`config.mk`:
```
export PLATFORM = ihp-sg13g2
export DESIGN_NAME = id_ex_alu_feed
export DESIGN_NICKNAME = d
export VERILOG_FILES = /design/src/rtl/alu_pkg.sv /design/src/rtl/alu_ctrl_dec.sv /design/src/rtl/id_ex_alu_feed.sv
export SDC_FILE = /design/constraint.sdc
export NUM_CORES = 1
export LEC_CHECK = 0
export BUFFER_PORTS_ARGS = -buffer_cell sg13g2_buf_2
export CAP_MARGIN = 15
export CORE_MARGIN = 20
export CORE_UTILIZATION = 50
export DETAILED_ROUTE_END_ITERATION = 10
export GPL_TIMING_DRIVEN = 1
export PLACE_DENSITY = 0.91
export SLEW_MARGIN = 25
export SYNTH_ARGS = -nofsm -noshare
export SYNTH_HDL_FRONTEND = slang
export SYNTH_SLANG_ARGS = --single-unit
```
`constraint.sdc`:
```
create_clock -name clk -period 1.8 [get_ports clk]
set_input_delay 0.18 -clock clk [delete_from_list [all_inputs] [get_ports clk]]
set_output_delay 0.18 -clock clk [all_outputs]
set_load 0.05 [all_outputs]
```
`src/rtl/alu_pkg.sv`:
```
// Shared ALU encodings: select codes, aluop values and R-type funct
// fields, imported by the ID/EX feed stage and by the ALU itself.
package alu_pkg;

    localparam logic [2:0] ALU_ADD = 3'b000;
    localparam logic [2:0] ALU_SUB = 3'b001;
    localparam logic [2:0] ALU_AND = 3'b010;
    localparam logic [2:0] ALU_OR  = 3'b011;
    localparam logic [2:0] ALU_NOR = 3'b100;
    localparam logic [2:0] ALU_SLT = 3'b101;

    localparam logic [1:0] AOP_ADD   = 2'b00;
    localparam logic [1:0] AOP_SUB   = 2'b01;
    localparam logic [1:0] AOP_RTYPE = 2'b10;
    localparam logic [1:0] AOP_ORI   = 2'b11;

    localparam logic [5:0] FN_ADD = 6'b100000;
    localparam logic [5:0] FN_SUB = 6'b100010;
    localparam logic [5:0] FN_AND = 6'b100100;
    localparam logic [5:0] FN_OR  = 6'b100101;
    localparam logic [5:0] FN_NOR = 6'b100111;
    localparam logic [5:0] FN_SLT = 6'b101010;

endpackage

```
`src/rtl/alu_ctrl_dec.sv`:
```
// ALU control decoder: aluop/funct -> 3-bit ALU select plus a raw
// unsupported-funct flag. Ports: i_aluop, i_funct -> o_sel, o_illegal.
module alu_ctrl_dec
    import alu_pkg::*;
(
    input  logic [1:0] i_aluop,
    input  logic [5:0] i_funct,
    output logic [2:0] o_sel,
    output logic       o_illegal
);

    always_comb begin
        o_sel     = ALU_ADD;
        o_illegal = 1'b0;
        unique case (i_aluop)
            AOP_ADD: o_sel = ALU_ADD;
            AOP_SUB: o_sel = ALU_SUB;
            AOP_ORI: o_sel = ALU_OR;
            AOP_RTYPE: begin
                unique case (i_funct)
                    FN_ADD:  o_sel = ALU_ADD;
                    FN_SUB:  o_sel = ALU_SUB;
                    FN_AND:  o_sel = ALU_AND;
                    FN_OR:   o_sel = ALU_OR;
                    FN_NOR:  o_sel = ALU_NOR;
                    FN_SLT:  o_sel = ALU_SLT;
                    default: o_illegal = 1'b1;
                endcase
            end
            default: o_sel = ALU_ADD;
        endcase
    end

endmodule

```
`src/rtl/id_ex_alu_feed.sv`:
```
// ID/EX stage feeding the ALU: registers decoded fields, picks the
// immediate or register operand, and forwards from EX/MEM and MEM/WB.
// Inputs: clk, rst_n, stall, flush, id_* fields, exm_*/mwb_* writers.
// Outputs: op1, op2, sel, ex_valid, ex_rd, ex_regwrite, illegal.
module id_ex_alu_feed
    import alu_pkg::*;
#(
    parameter int DW = 32,
    parameter int RW = 5
)(
    input  logic          clk,
    input  logic          rst_n,
    input  logic          stall,
    input  logic          flush,
    input  logic          id_valid,
    input  logic [1:0]    id_aluop,
    input  logic [5:0]    id_funct,
    input  logic [DW-1:0] id_rs_data,
    input  logic [DW-1:0] id_rt_data,
    input  logic [15:0]   id_imm,
    input  logic          id_alusrc,
    input  logic [RW-1:0] id_rs,
    input  logic [RW-1:0] id_rt,
    input  logic [RW-1:0] id_rd,
    input  logic          id_regwrite,
    input  logic          exm_regwrite,
    input  logic [RW-1:0] exm_rd,
    input  logic [DW-1:0] exm_data,
    input  logic          mwb_regwrite,
    input  logic [RW-1:0] mwb_rd,
    input  logic [DW-1:0] mwb_data,
    output logic [DW-1:0] op1,
    output logic [DW-1:0] op2,
    output logic [2:0]    sel,
    output logic          ex_valid,
    output logic [RW-1:0] ex_rd,
    output logic          ex_regwrite,
    output logic          illegal
);

    logic [2:0]    w_sel;
    logic          w_bad;
    logic [DW-1:0] w_imm_ext;
    logic [DW-1:0] w_fwd_a;
    logic [DW-1:0] w_fwd_b;

    logic          r_valid;
    logic          r_regwrite;
    logic [RW-1:0] r_rd;
    logic [2:0]    r_sel;
    logic          r_illegal;
    logic [RW-1:0] r_rs;
    logic [RW-1:0] r_rt;
    logic [DW-1:0] r_rs_data;
    logic [DW-1:0] r_rt_data;
    logic [DW-1:0] r_imm;
    logic          r_alusrc;

    alu_ctrl_dec u_dec (
        .i_aluop   (id_aluop),
        .i_funct   (id_funct),
        .o_sel     (w_sel),
        .o_illegal (w_bad)
    );

    // ORI zero-extends; every other immediate form sign-extends.
    assign w_imm_ext = (id_aluop == AOP_ORI)
                     ? {{(DW-16){1'b0}}, id_imm}
                     : {{(DW-16){id_imm[15]}}, id_imm};

    always_ff @(posedge clk or negedge rst_n) begin
        if (!rst_n) begin
            r_valid    <= 1'b0;
            r_regwrite <= 1'b0;
            r_rd       <= '0;
            r_sel      <= ALU_ADD;
            r_illegal  <= 1'b0;
            r_rs       <= '0;
            r_rt       <= '0;
            r_rs_data  <= '0;
            r_rt_data  <= '0;
            r_imm      <= '0;
            r_alusrc   <= 1'b0;
        end else if (flush) begin
            r_valid    <= 1'b0;
            r_regwrite <= 1'b0;
            r_rd       <= '0;
            r_sel      <= ALU_ADD;
            r_illegal  <= 1'b0;
            r_rs       <= '0;
            r_rt       <= '0;
            r_rs_data  <= '0;
            r_rt_data  <= '0;
            r_imm      <= '0;
            r_alusrc   <= 1'b0;
        end else if (!stall) begin
            r_valid    <= id_valid;
            // an unsupported funct must never write the register file
            r_regwrite <= id_regwrite & ~w_bad;
            r_rd       <= id_rd;
            r_sel      <= w_sel;
            r_illegal  <= w_bad & id_valid;
            r_rs       <= id_rs;
            r_rt       <= id_rt;
            r_rs_data  <= id_rs_data;
            r_rt_data  <= id_rt_data;
            r_imm      <= w_imm_ext;
            r_alusrc   <= id_alusrc;
        end
    end

    // Younger result (EX/MEM) wins; register 0 is never forwarded.
    always_comb begin
        w_fwd_a = r_rs_data;
        if (exm_regwrite && exm_rd == r_rs && r_rs != '0)
            w_fwd_a = exm_data;
        else if (mwb_regwrite && mwb_rd == r_rs && r_rs != '0)
            w_fwd_a = mwb_data;
    end

    always_comb begin
        w_fwd_b = r_rt_data;
        if (exm_regwrite && exm_rd == r_rt && r_rt != '0)
            w_fwd_b = exm_data;
        else if (mwb_regwrite && mwb_rd == r_rt && r_rt != '0)
            w_fwd_b = mwb_data;
    end

    assign op1         = w_fwd_a;
    assign op2         = r_alusrc ? r_imm : w_fwd_b;
    assign sel         = r_sel;
    assign illegal     = r_illegal;
    assign ex_valid    = r_valid;
    assign ex_rd       = r_rd;
    assign ex_regwrite = r_regwrite & r_valid;

endmodule

```
==> results.txt, run 1 <==
Failing checks -> max-fanout violations, negative setup slack
CTS Sinks -> 103
Max stage delay on crit path -> 0.30 ns
Clock-pin slew on the worst setup and hold paths -> 0.03 ns
Shortest period the worst path allows -> 1.83 ns
Final Skew -> 0 ns
WP data arrival -> 1.65 ns
Fin area -> 16,400 sq um
Synth cell types -> 27
Sequential Area -> 5060 sq um
Cell Area, Synth -> 11,500 sq um
Metal4 routed WL -> 1900 um
Placer Congestion -> 0.616
FF+latch count, synth -> 103
CTS Buf Count -> 17
Clock power frac -> 31.7%
Initial antenna violation count -> 0
CP dominant cell by count -> buf_8
Area occupied by multi-input gates -> 5990 sq um
Gate power share -> 16.9%
Post-DRT Antenna Nets -> 0
Sw Ratio -> 20.3%
Worst r2r src -> r_rt[1]$_DFFE_PN0P_
TritonRoute pass-1 iters -> 5
Lkg Pwr -> 523 nW
Top Family by Delay on Critical Path -> simple AND/OR/NAND/NOR gates
Initial Util -> 51.6%
Crit. Startpoint -> r_rt[3]$_DFFE_PN0P_
Max-fanout violation count -> 1
Detailed Route WL -> 34,200 um
Data required time of the worst path -> 1.62 ns
Largest net degree at the start of global routing -> 17
Post-synthesis sequential area ratio -> 43.9%
Core footprint -> 22,300 sq um
DRT Metal2 WL -> 18,300 um
Post-CTS Hold Buffers -> 0
Status -> finished with violations
Worst path slowest cell -> or4_2
Die X -> 192 um
Fill count -> 963
Pins over their slew limit -> 0
Final setup fails -> 12
Slew headroom -> 90.1%
CP endpoint kind -> output port
Worst slew pin tran -> 0.248 ns
Nets -> 1,279
CP cell instances -> buf_2 -> nand2b_1 -> nand3_1 -> or4_2 -> buf_8 -> buf_16 -> o21ai_1 -> a21o_1 -> buf_8
Vias per inst -> 6.09
Tightest Hold Check Type -> in -> reg
Tap Count -> 0
Iteration-0 DRC Markers -> 494
Worst Setup Start Kind -> flip-flop
Clk root buf -> buf_8
Fmax -> 545 MHz
Worst skew pair latency -> 0.29 ns
CTS tree -> done
Total power -> 6.38 mW
First-pass GRT wire length -> 47,400 um
Syn Inst Count -> 746
Clk buf depth -> 2
Share of cells above drive strength 1 -> 31.3%
Full die area -> 36,700 sq um
Final worst-path cycle share -> 102%
WL per Instance -> 31.1 um
Reg power frac -> 51.5%
# H-tree levels -> 4
Vias in the first global route -> 6,488
Pint -> 5.08 mW
Overflow after GRT -> 0
Worst Hold Margin -> 0.0677 ns
Die Y -> 192 um
Psw -> 1.29 mW
Area Overhead vs Synth -> 42.5%
Crit Path Category -> reg -> out
Via count -> 6,700
Metal3 routed WL -> 14,000 um
Mapped Nets -> 932
Fin. Hold Viols -> 0
Gr usage total -> 11.5%
Final WS setup -> -0.0343 ns
Worst-path fanout max -> 8
Unrepaired setup endpoints after global routing -> true
Average size of a mapped cell -> 15.4 sq um
Residual DRC -> 0
Hold wc startpoint -> id_imm[12]
Warnings, synthesis -> 1
Max-cap violation count -> 0
Placed cell areas -> 14,300 sq um
PD cells -> 389 nW/um^2
IO Count -> 261
VDD IR max -> 6.66 mV
Rows -> 39
Post-DP HPWL -> 26,200 um
Buf/Inv on CP -> 4
Port buffer count -> 260
Antenna Cells -> 0
-- repair_timing --
item,CTS,global route
setup endpoints to repair,60,64
setup buffers,9,11
resized for setup,60,114
gates cloned,0,0
endpoints found under the hold margin,0,0
pin swaps,7,33
-- cell type report --
class                      instances  share of cell area, %
clock buffer                      17                   4.57
clock inverter                     9                  0.299
inverter                          22                  0.730
multi-input combinational        562                   36.6
sequential                       103                   30.9
timing repair buffer             387                   27.0
-- cells by family (layout without fill, tap and decap cells) --
logic type / count (synthesis) / in the layout / synth area share (%)
mux: 80 / 80 / 12.6
xor+xnor: 16 / 16 / 2.02
simple gates: 261 / 261 / 19.3
flops: 103 / 103 / 43.9
compound gates: 205 / 205 / 17.3
buf+inv: 81 / 435 / 4.94
-- Yosys cell counts --
master	count	share of area [%]
nand4_1	4	0.38
inv_1	22	1.0
nand2_1	104	6.6
or2_1	1	0.079
nand3b_1	1	0.11
buf_1	54	3.4
and2_1	3	0.24
nand2_2	1	0.095
dfrbpq_1	103	44
nor4_2	1	0.19
a21o_1	32	3.5
a21oi_1	117	9.2
buf_4	2	0.25
a22oi_1	2	0.19
nor3_1	4	0.32
mux2_1	80	13
xor2_1	12	1.5
or4_1	1	0.13
nor4_1	7	0.66
o21ai_1	52	4.1
xnor2_1	4	0.50
nand2b_1	122	9.6
nand3_1	1	0.079
nor2_1	4	0.25
buf_2	3	0.24
a221oi_1	2	0.25
nor2b_1	7	0.55
-- stage by stage --
| stage | utilization [%] | setup slack, ns | instances | TNS (ns) |
|---|---|---|---|---|
| 2_1_floorplan | - | 0.324 | 746 | 0 |
| 3_3_place_gp | 64.1 | 0.156 | 1054 | 0 |
| 3_5_place_dp | 64.1 | 0.119 | 1054 | 0 |
| 4_1_cts | 69.3 | -0.0102 | 1089 | -0.0254 |
| 5_1_grt | 73.5 | -0.141 | 1100 | -4.02 |
| 6_report | 73.5 | -0.0343 | 1100 | -0.130 |
-- layout by cell type (no fill, tap or decap), types with 2 or more instances in the layout --
cell type,n
a21oi_2,11
nor4_1,4
nand2_2,2
buf_2,207
a21o_1,32
nor3_1,4
buf_16,21
nand2_1,103
mux2_1,79
nor2b_1,7
buf_4,38
nor2_1,3
dfrbpq_2,10
nand2b_1,122
a21oi_1,106
xnor2_1,4
xor2_1,12
a22oi_1,2
inv_1,31
nor4_2,4
nand4_1,4
buf_8,48
a221oi_1,2
buf_1,90
dfrbpq_1,93
and2_1,3
o21ai_1,52
-- metal layers --
metal	track usage, %	vias to the layer above	part of all wire [%]
Metal1	-	3308	-
Metal2	29.9	3129	54
Metal3	17.1	259	41
Metal4	0.441	4	5.5
Metal5	0	-	0.061
-- worst paths after layout --
path / to / slack (ns) / cells past startpoint
worst min-delay path: r_imm[12]$_DFFE_PN0P_ / 0.07 / 3
min in group asynchronous: r_rt_data[6]$_DFFE_PN0P_ / 0.14 / 1
worst min register to register: r_rs_data[21]$_DFFE_PN0P_ / 0.29 / 2
max in group asynchronous: ex_rd[3]$_DFFE_PN0P_ / 1.12 / 3
worst max-delay path: op2[27] / -0.03 / 9
worst max register to register: r_rt[1]$_DFFE_PN0P_ / 1.21 / 3
-- flip-flops by register name, indices dropped and copies added (netlist names) --
| register | cells |
|---|---|
| r_rt | 5 |
| r_rs_data | 32 |
| r_rs | 5 |
| r_alusrc | 1 |
| r_regwrite | 1 |
| illegal | 1 |
| r_imm | 17 |
| ex_valid | 1 |
| ex_rd | 5 |
| sel | 3 |
| r_rt_data | 32 |
-- power by group through the flow --
stage          sequential [mW]  clock, mW  combinational [mW]
6_report                  3.28       2.02                1.08
3_3_place_gp              3.30          0               0.880
5_1_grt                   3.29       2.12                1.14
3_5_place_dp              3.30          0               0.900
4_1_cts                   3.28       2.04               0.934
2_1_floorplan             3.30          0               0.510
-- tightest hold or removal path, delay by kind of cell --
family	cells	cell delay [ns]
AOI/OAI and AO/OA	1	0.05
buffers and inverters	1	0.06
and+or+nand+nor	1	0.03
No activity file was read; power rests on OpenSTA's default activity.
==> run 2: changes to the inputs <==
--- a/config.mk
+++ b/config.mk
@@ -16,3 +16,4 @@
 export SYNTH_ARGS = -nofsm -noshare
 export SYNTH_HDL_FRONTEND = slang
 export SYNTH_SLANG_ARGS = --single-unit
+export TNS_END_PERCENT = 50
==> constraint.sdc (replaced) <==
create_clock -name clk -period 1.8 [get_ports clk]
set_input_delay 0.18 -clock clk [delete_from_list [all_inputs] [get_ports clk]]
set_output_delay 0.18 -clock clk [all_outputs]
set_load 0.1 [all_outputs]
==> run 2 against run 1 <==
Net effect: the flow still finishes with violations (max-fanout violations, negative setup slack); count of clock-buffer cells in the layout unchanged; global-route usage increased by 1.9 points; maximum frequency decreased by 5.4%; via count increased by 8.1%; combinational power increased by 48%; die area unchanged; clock skew unchanged; critical path type unchanged; largest power group unchanged.
==> results.txt, run 2 (synthesis results as in run 1) <==
Data required time of the worst path -> 1.62 ns (about the same)
Crit. Startpoint -> r_rs[3]$_DFFE_PN0P_
Metal4 Resource Use GR -> 1.26% (+0.82 points)
Full die area -> 36,700 sq um (unchanged)
Total power -> 6.92 mW (+8.6%)
CP dominant cell by count -> buf_8
Gr busiest metal -> Metal2
Leading cell type in the layout, fill and taps excluded -> buf_2
Final Skew -> 0 ns (unchanged)
Final worst-path cycle share -> 108% (+5.8 points)
Rows -> 39 (unchanged)
Max stage delay on crit path -> 0.22 ns (-0.08 ns)
Crit path to -> op1[25]
Port buffer count -> 260 (unchanged)
Worst path slowest cell -> nand4_1
Status -> finished with violations
TritonRoute pass-1 iters -> 5 (unchanged)
Max-fanout violation count -> 1 (unchanged)
Initial antenna violation count -> 0 (unchanged)
Via count -> 7,241 (+8.1%)
Post-DP HPWL -> 29,500 um (+12%)
Reg2Reg Depth -> 2 (-1)
PD cells -> 383 nW/um^2 (-1.5%)
Metal3 Use GR -> 18.7% (+1.6 points)
Worst Setup Start Kind -> flip-flop
VDD IR max -> 13.4 mV (+100%)
Post-CTS Hold Buffers -> 0 (unchanged)
Lkg Pwr -> 500 nW (-4.5%)
Antenna Cells -> 0 (unchanged)
WP data arrival -> 1.76 ns (+0.11 ns)
Worst-path fanout max -> 7 (-1)
Failing checks -> max-fanout violations, negative setup slack
IO Count -> 261 (unchanged)
Worst r2r src -> r_rt[0]$_DFFE_PN0P_
WL per Instance -> 35.7 um (+15%)
Detailed Route WL -> 39,300 um (+15%)
Tap Count -> 0 (unchanged)
Buf/Inv on CP -> 3 (-1)
Vias in the first global route -> 6,784 (+4.6%)
Shortest period the worst path allows -> 1.94 ns (+0.105 ns)
Share of cells above drive strength 1 -> 34.2% (+2.9 points)
Clk root buf -> buf_8
Top Family by Delay on Critical Path -> multiplexers
CP cell instances -> xor2_1 -> nor4_2 -> nand4_1 -> buf_8 -> buf_8 -> mux2_1 -> mux2_2 -> buf_16
Unrepaired setup endpoints after global routing -> true
Nets -> 1,282 (+0.23%)
FF-to-FF End -> r_rt[0]$_DFFE_PN0P_
Area Overhead vs Synth -> 57.1%
Worst Hold Margin -> 0.0671 ns (-0.000579 ns)
CTS Buf Count -> 17 (unchanged)
CP endpoint kind -> output port
# H-tree levels -> 4 (unchanged)
Worst slew pin tran -> 0.272 ns (+0.0244 ns)
Fmax -> 516 MHz (-5.4%)
Final setup fails -> 37 (+25)
Slew headroom -> 89.2% (-0.97 points)
Fin util -> 81.1% (+7.5 points)
CTS Sinks -> 103 (unchanged)
Fill count -> 725 (-25%)
Residual DRC -> 0 (unchanged)
Reg-to-reg slack, setup -> 1.24 ns (+0.03 ns)
Overflow after GRT -> 0 (unchanged)
Final WS setup -> -0.139 ns (-0.105 ns)
Initial Util -> 51.6% (unchanged)
Post-DRT Antenna Nets -> 0 (unchanged)
Pins over their slew limit -> 0 (unchanged)
CTS tree -> done
Placer Congestion -> 0.622 (+0.93%)
Vias per inst -> 6.56 (+7.8%)
Most frequent cells in the layout -> buf_2 (210), nand2b_1 (122), nand2_1 (103), a21oi_1 (102), dfrbpq_1 (93)
Clock-pin slew on the worst setup and hold paths -> 0.03 ns (about the same)
Tightest Hold Check Type -> in -> reg
Crit Path Category -> reg -> out
Levels on crit path -> 8 (-1)
Die Y -> 192 um (unchanged)
Max-cap violation count -> 0 (unchanged)
Sequential Area -> 5060 sq um (unchanged)
Fin. Hold Viols -> 0 (unchanged)
Metal2 Usage GRT -> 35.6% (+5.7 points)
Die X -> 192 um (unchanged)
Largest net degree at the start of global routing -> 17 (unchanged)
Gr usage total -> 13.4% (+1.9 points)
First-pass GRT wire length -> 54,100 um (+14%)
Core footprint -> 22,300 sq um (unchanged)
Area occupied by multi-input gates -> 6070 sq um (+1.3%)
Biggest regs -> r_rs_data x32, r_rt_data x32, r_imm x17
Clk buf depth -> 2 (unchanged)
Worst skew pair latency -> 0.29 ns (about the same)
Iteration-0 DRC Markers -> 666 (+35%)
-- run 2: cell count changes in the layout (fill, tap and decap cells not counted), sizes merged --
cell / before / now
buf: 404 / 407
-- run 2: worst min-delay path by stage --
stage | endpoint | cells past startpoint | startpoint | slack (ns)
floorplan | r_imm[0]$_DFFE_PN0P_ | 2 | r_imm[0]$_DFFE_PN0P_ | 0.27
global placement | r_imm[0]$_DFFE_PN0P_ | 2 | r_imm[0]$_DFFE_PN0P_ | 0.28
detailed placement | r_imm[0]$_DFFE_PN0P_ | 2 | r_imm[0]$_DFFE_PN0P_ | 0.28
CTS | r_rs_data[4]$_DFFE_PN0P_ | 3 | id_rs_data[4] | 0.05
global route | r_rs_data[31]$_DFFE_PN0P_ | 3 | id_rs_data[31] | 0.04
finish | r_rs[1]$_DFFE_PN0P_ | 3 | id_rs[1] | 0.07
-- run 2: metrics by stage --
stage / area [sq um] / worst slack (ns) / cells / setup TNS [ns]
6_report: 18100 / -0.139 / 1103 / -1.66
5_1_grt: 18100 / -0.238 / 1103 / -6.95
4_1_cts: 17700 / -0.0503 / 1091 / -0.750
3_5_place_dp: 16600 / -0.0198 / 1056 / -0.0478
3_3_place_gp: 16600 / 0.0853 / 1056 / 0
2_1_floorplan: 11500 / 0.0345 / 746 / 0
-- run 2: layout make-up --
| cell class | instances | share of cell area [%] |
|---|---|---|
| Clock inverter | 9 | 0.271 |
| Multi-Input combinational cell | 562 | 33.6 |
| Clock buffer | 17 | 4.15 |
| Inverter | 22 | 0.663 |
| Timing Repair Buffer | 390 | 33.3 |
| Sequential cell | 103 | 28.0 |
-- run 2: layer usage --
metal,wire [um],vias up
Metal4,3100,2
Metal3,15800,481
Metal5,21,-
Metal1,-,3313
Metal2,20400,3445
-- run 2: what timing repair did --
action / in CTS / in global routing
pin swaps: 10 / 17
gates resized for setup: 71 / 41
setup buffers: 10 / 14
hold endpoints to repair: 0 / 0
setup endpoints to repair: 62 / 63
cloned: 0 / 0
-- run 2: worst register-to-register path: stages (launching register included) --
cell	delay (ns)
dfrbpq_2	0.22
nand2_1	0.12
a21oi_1	0.09
-- run 2: where the power goes --
group | switching [mW] | total, mW | internal, mW
registers | 0.0531 | 3.29 | 3.23
clock network | 0.694 | 2.04 | 1.34
logic | 0.853 | 1.60 | 0.746
total | 1.60 | 6.92 | 5.32
==> run 3: changes to the inputs <==
--- a/config.mk
+++ b/config.mk
@@ -5,13 +5,14 @@
 export SDC_FILE = /design/constraint.sdc
 export NUM_CORES = 1
 export LEC_CHECK = 0
+export ABC_AREA = 1
 export BUFFER_PORTS_ARGS = -buffer_cell sg13g2_buf_2
 export CAP_MARGIN = 15
 export CORE_MARGIN = 20
 export CORE_UTILIZATION = 50
 export DETAILED_ROUTE_END_ITERATION = 10
 export GPL_TIMING_DRIVEN = 1
-export PLACE_DENSITY = 0.91
+export PLACE_DENSITY = 0.9
 export SLEW_MARGIN = 25
 export SYNTH_ARGS = -nofsm -noshare
 export SYNTH_HDL_FRONTEND = slang
==> run 3 against run 2 <==
Net effect: the run still ends with max-fanout violations, negative setup slack unresolved; critical path depth increased by 4; non-clock buffer count increased by 2; critical endpoint is now op1[0]; largest cell class is now non-clock buffers; combinational power increased by 6%; synthesized cell count increased by 35%; die area increased by 6.5%; highest routed layer unchanged; wire length increased by 1.4%; synthesized area increased by 8.2%; sequential share of layout area decreased by 1.3 points; global-route usage decreased by 0.58 points.
==> results.txt, run 3 <==
IO Count -> 261 (unchanged)
Average size of a mapped cell -> 12.4 sq um (-20%)
WL per Instance -> 29.3 um (-18%)
Clk buf depth -> 2 (unchanged)
CTS tree -> done
Main combinational cell family by area after synthesis -> simple AND/OR/NAND/NOR gates
Final Skew -> 0 ns (unchanged)
Total power -> 7.04 mW (+1.6%)
Worst Hold Margin -> 0.0457 ns (-0.0214 ns)
Residual DRC -> 0 (unchanged)
Lkg Pwr -> 576 nW (+15%)
Post-DRT Antenna Nets -> 0 (unchanged)
Post-DP HPWL -> 32,100 um (+8.7%)
Vias in the first global route -> 7,606 (+12%)
First-pass GRT wire length -> 55,800 um (+3.0%)
CTS Buf Count -> 17 (unchanged)
Post-synthesis compound-gate area fraction -> 8.16% (-9.1 points)
Fin util -> 77.6% (-3.5 points)
FF+latch count, synth -> 103 (unchanged)
Most common cell in the netlist -> nand2_1
Antenna Cells -> 0 (unchanged)
Vias per inst -> 6.02 (-8.2%)
Die Y -> 198 um (+3.2%)
Largest net degree at the start of global routing -> 17 (unchanged)
PD cells -> 372 nW/um^2 (-3.0%)
CP endpoint kind -> output port
Nets -> 1,541 (+20%)
Via count -> 8,205 (+13%)
XOR/XNOR Fraction of Synth Area -> 0.933% (-1.1 points)
Max stage delay on crit path -> 0.20 ns (-0.02 ns)
# H-tree levels -> 4 (unchanged)
Max-cap violation count -> 0 (unchanged)
Sequential Area -> 5060 sq um (about the same)
Core footprint -> 24,400 sq um (+9.5%)
Die X -> 198 um (+3.2%)
Placer Congestion -> 0.594 (-4.5%)
Initial antenna violation count -> 0 (unchanged)
Fin. Hold Viols -> 0 (unchanged)
Area occupied by multi-input gates -> 6060 sq um (-0.18%)
Worst r2r src -> r_rs[4]$_DFFE_PN0P_
Slew headroom -> 87.9% (-1.3 points)
Crit. Startpoint -> r_rs[1]$_DFFE_PN0P_
Final setup fails -> 8 (-78%)
Final setup TNS -> -0.0874 ns (+1.57 ns)
Overflow after GRT -> 0 (unchanged)
Leading cell type in the layout, fill and taps excluded -> nand2_1
TritonRoute pass-1 iters -> 5 (unchanged)
Post-synthesis sequential area ratio -> 40.5% (-3.3 points)
Worst path slowest cell -> dfrbpq_2
Fill count -> 931 (+28%)
Shortest period the worst path allows -> 1.82 ns (-0.114 ns)
Data required time of the worst path -> 1.62 ns (about the same)
CP cell instances -> inv_2 -> nand3_1 -> nor3_2 -> nor2_2 -> nand2_2 -> buf_8 -> buf_8 -> buf_1 -> nand2_1 -> nand3_1 -> nand2_2 -> buf_16
Initial Util -> 51.0% (-0.57 points)
Worst-path fanout max -> 5 (-2)
Placed insts -> 1,320 (+25%)
Unrepaired setup endpoints after global routing -> true
Tap Count -> 0 (unchanged)
WP data arrival -> 1.64 ns (-0.12 ns)
Mux cell area share after synthesis -> 0% (-13 points)
FF-to-FF End -> r_rs[4]$_DFFE_PN0P_
Fmax -> 548 MHz (+6.3%)
Worst slew pin tran -> 0.304 ns (+0.0326 ns)
Synth top area cells -> dfrbpq_1 (41%), nand2_1 (16%), nand3_1 (10%), o21ai_1 (7.3%), inv_1 (6.1%)
Status -> finished with violations
Iteration-0 DRC Markers -> 782 (+17%)
Mapped Nets -> 1,194 (+28%)
Worst Setup Start Kind -> flip-flop
Main synth FF type -> dfrbpq_1
Synth area leader -> dfrbpq_1
Reg2Reg Depth -> 2 (unchanged)
Worst skew pair latency -> 0.30 ns (about the same)
Rows -> 41 (+5.1%)
Share of cells above drive strength 1 -> 35.5% (+1.3 points)
Clk root buf -> buf_8
Post-synthesis simple-gate area fraction -> 37.8% (+18 points)
Detailed Route WL -> 39,900 um (+1.4%)
Full die area -> 39,100 sq um (+6.5%)
Tightest Hold Check Type -> in -> reg
Cell Area, Synth -> 12,500 sq um (+8.2%)
CTS Sinks -> 103 (unchanged)
VDD IR max -> 12.2 mV (-8.7%)
Failing checks -> max-fanout violations, negative setup slack
Pins over their slew limit -> 0 (unchanged)
Clock-pin slew on the worst setup and hold paths -> 0.03 ns (about the same)
Final worst-path cycle share -> 101% (-6.4 points)
Port buffer count -> 260 (unchanged)
Synth cell count leaders -> nand2_1 (280), nand3_1 (140), inv_1 (139)
Syn Inst Count -> 1,008 (+35%)
Max-fanout violation count -> 1 (unchanged)
Non-Filler Instances -> 1,362 (+23%)
Synth top area share -> 40.5% (-3.3 points)
Synth cell types -> 25 (-7.4%)
Area Overhead vs Synth -> 52.1%
Crit path to -> op1[0]
Final WS setup -> -0.0244 ns (+0.114 ns)
Post-CTS Hold Buffers -> 0 (unchanged)
Warnings, synthesis -> 1 (unchanged)
Gr usage total -> 12.8% (-0.58 points)
Crit Path Category -> reg -> out
Most frequent cells in the layout -> nand2_1 (222), buf_2 (219), inv_1 (147), nand3_1 (140), nand2_2 (122)
Biggest regs -> r_rs_data x32, r_rt_data x32, r_imm x17
Reg-to-reg slack, setup -> 1.27 ns (+0.03 ns)
==> run 3: cell count changes after synthesis, sizes merged, moves of 48 or more <==
cell and change:
a21oi -111, inv +127, mux2 -80, nand2 +239, nand2b -120, nand3 +139
nor2 +77, o21ai +48
==> run 3: repair_timing <==
action	4_1_cts	5_1_grt
hold endpoints to repair	0	0
pin swaps	6	17
endpoints found under the setup margin	55	64
setup buffers	3	13
gates resized for setup	42	94
==> run 3: final cells by class <==
class,count,area share (%)
clock buffer,17,3.96
clock inverter,9,0.259
inverter,149,4.46
multi-input combinational,692,32.0
sequential,103,26.7
timing repair buffer,392,32.6
==> run 3: worst max-delay path: cells and delay by family (launching register included) <==
kind | cells | cell delay, ns
AND/OR/NAND/NOR | 7 | 0.75
buffers and inverters | 5 | 0.39
flip-flops | 1 | 0.20
==> run 3: logic make-up (layout without fill, tap and decap cells) <==
| kind of cell | count (synthesis) | in the layout |
|---|---|---|
| AOI/OAI and AO/OA | 110 | 110 |
| xor gates and xnor gates | 8 | 8 |
| buffers and inverters | 213 | 567 |
| DFF | 103 | 103 |
| and+or+nand+nor | 574 | 574 |
==> run 3: where the power goes <==
part | total (mW) | switching (mW) | internal [mW]
Combinational | 1.69 | 0.956 | 0.732
Sequential | 3.29 | 0.0485 | 3.24
Clock | 2.06 | 0.709 | 1.35
==> run 3: stage by stage <==
step / area [sq um] / setup WS, ns
final: 18900 / -0.0244
after global routing: 18900 / -0.115
after CTS: 18300 / 0.000340
after detailed placement: 17400 / 0.115
after global placement: 17400 / 0.262
after floorplan: 12500 / 0.317
==> run 3: routing by layer <==
metal   wire [um]  part of all wire [%]  GRT usage [%]
Metal3      15700                    39           18.6
Metal2      20300                    51           33.0
Metal5         37                 0.093              0
Metal4       3880                   9.7           1.34
==> run 3: how the worst min path moves through the flow <==
stage | from | to | cells past startpoint
after global placement | ex_rd[3]$_DFFE_PN0P_ | ex_rd[3]$_DFFE_PN0P_ | 2
after CTS | id_rs_data[0] | r_rs_data[0]$_DFFE_PN0P_ | 3
after detailed placement | sel[2]$_DFFE_PN0P_ | sel[2]$_DFFE_PN0P_ | 2
after floorplan | r_imm[0]$_DFFE_PN0P_ | r_imm[0]$_DFFE_PN0P_ | 2
final | id_rs_data[29] | r_rs_data[29]$_DFFE_PN0P_ | 3
after global routing | id_rs_data[2] | r_rs_data[2]$_DFFE_PN0P_ | 3
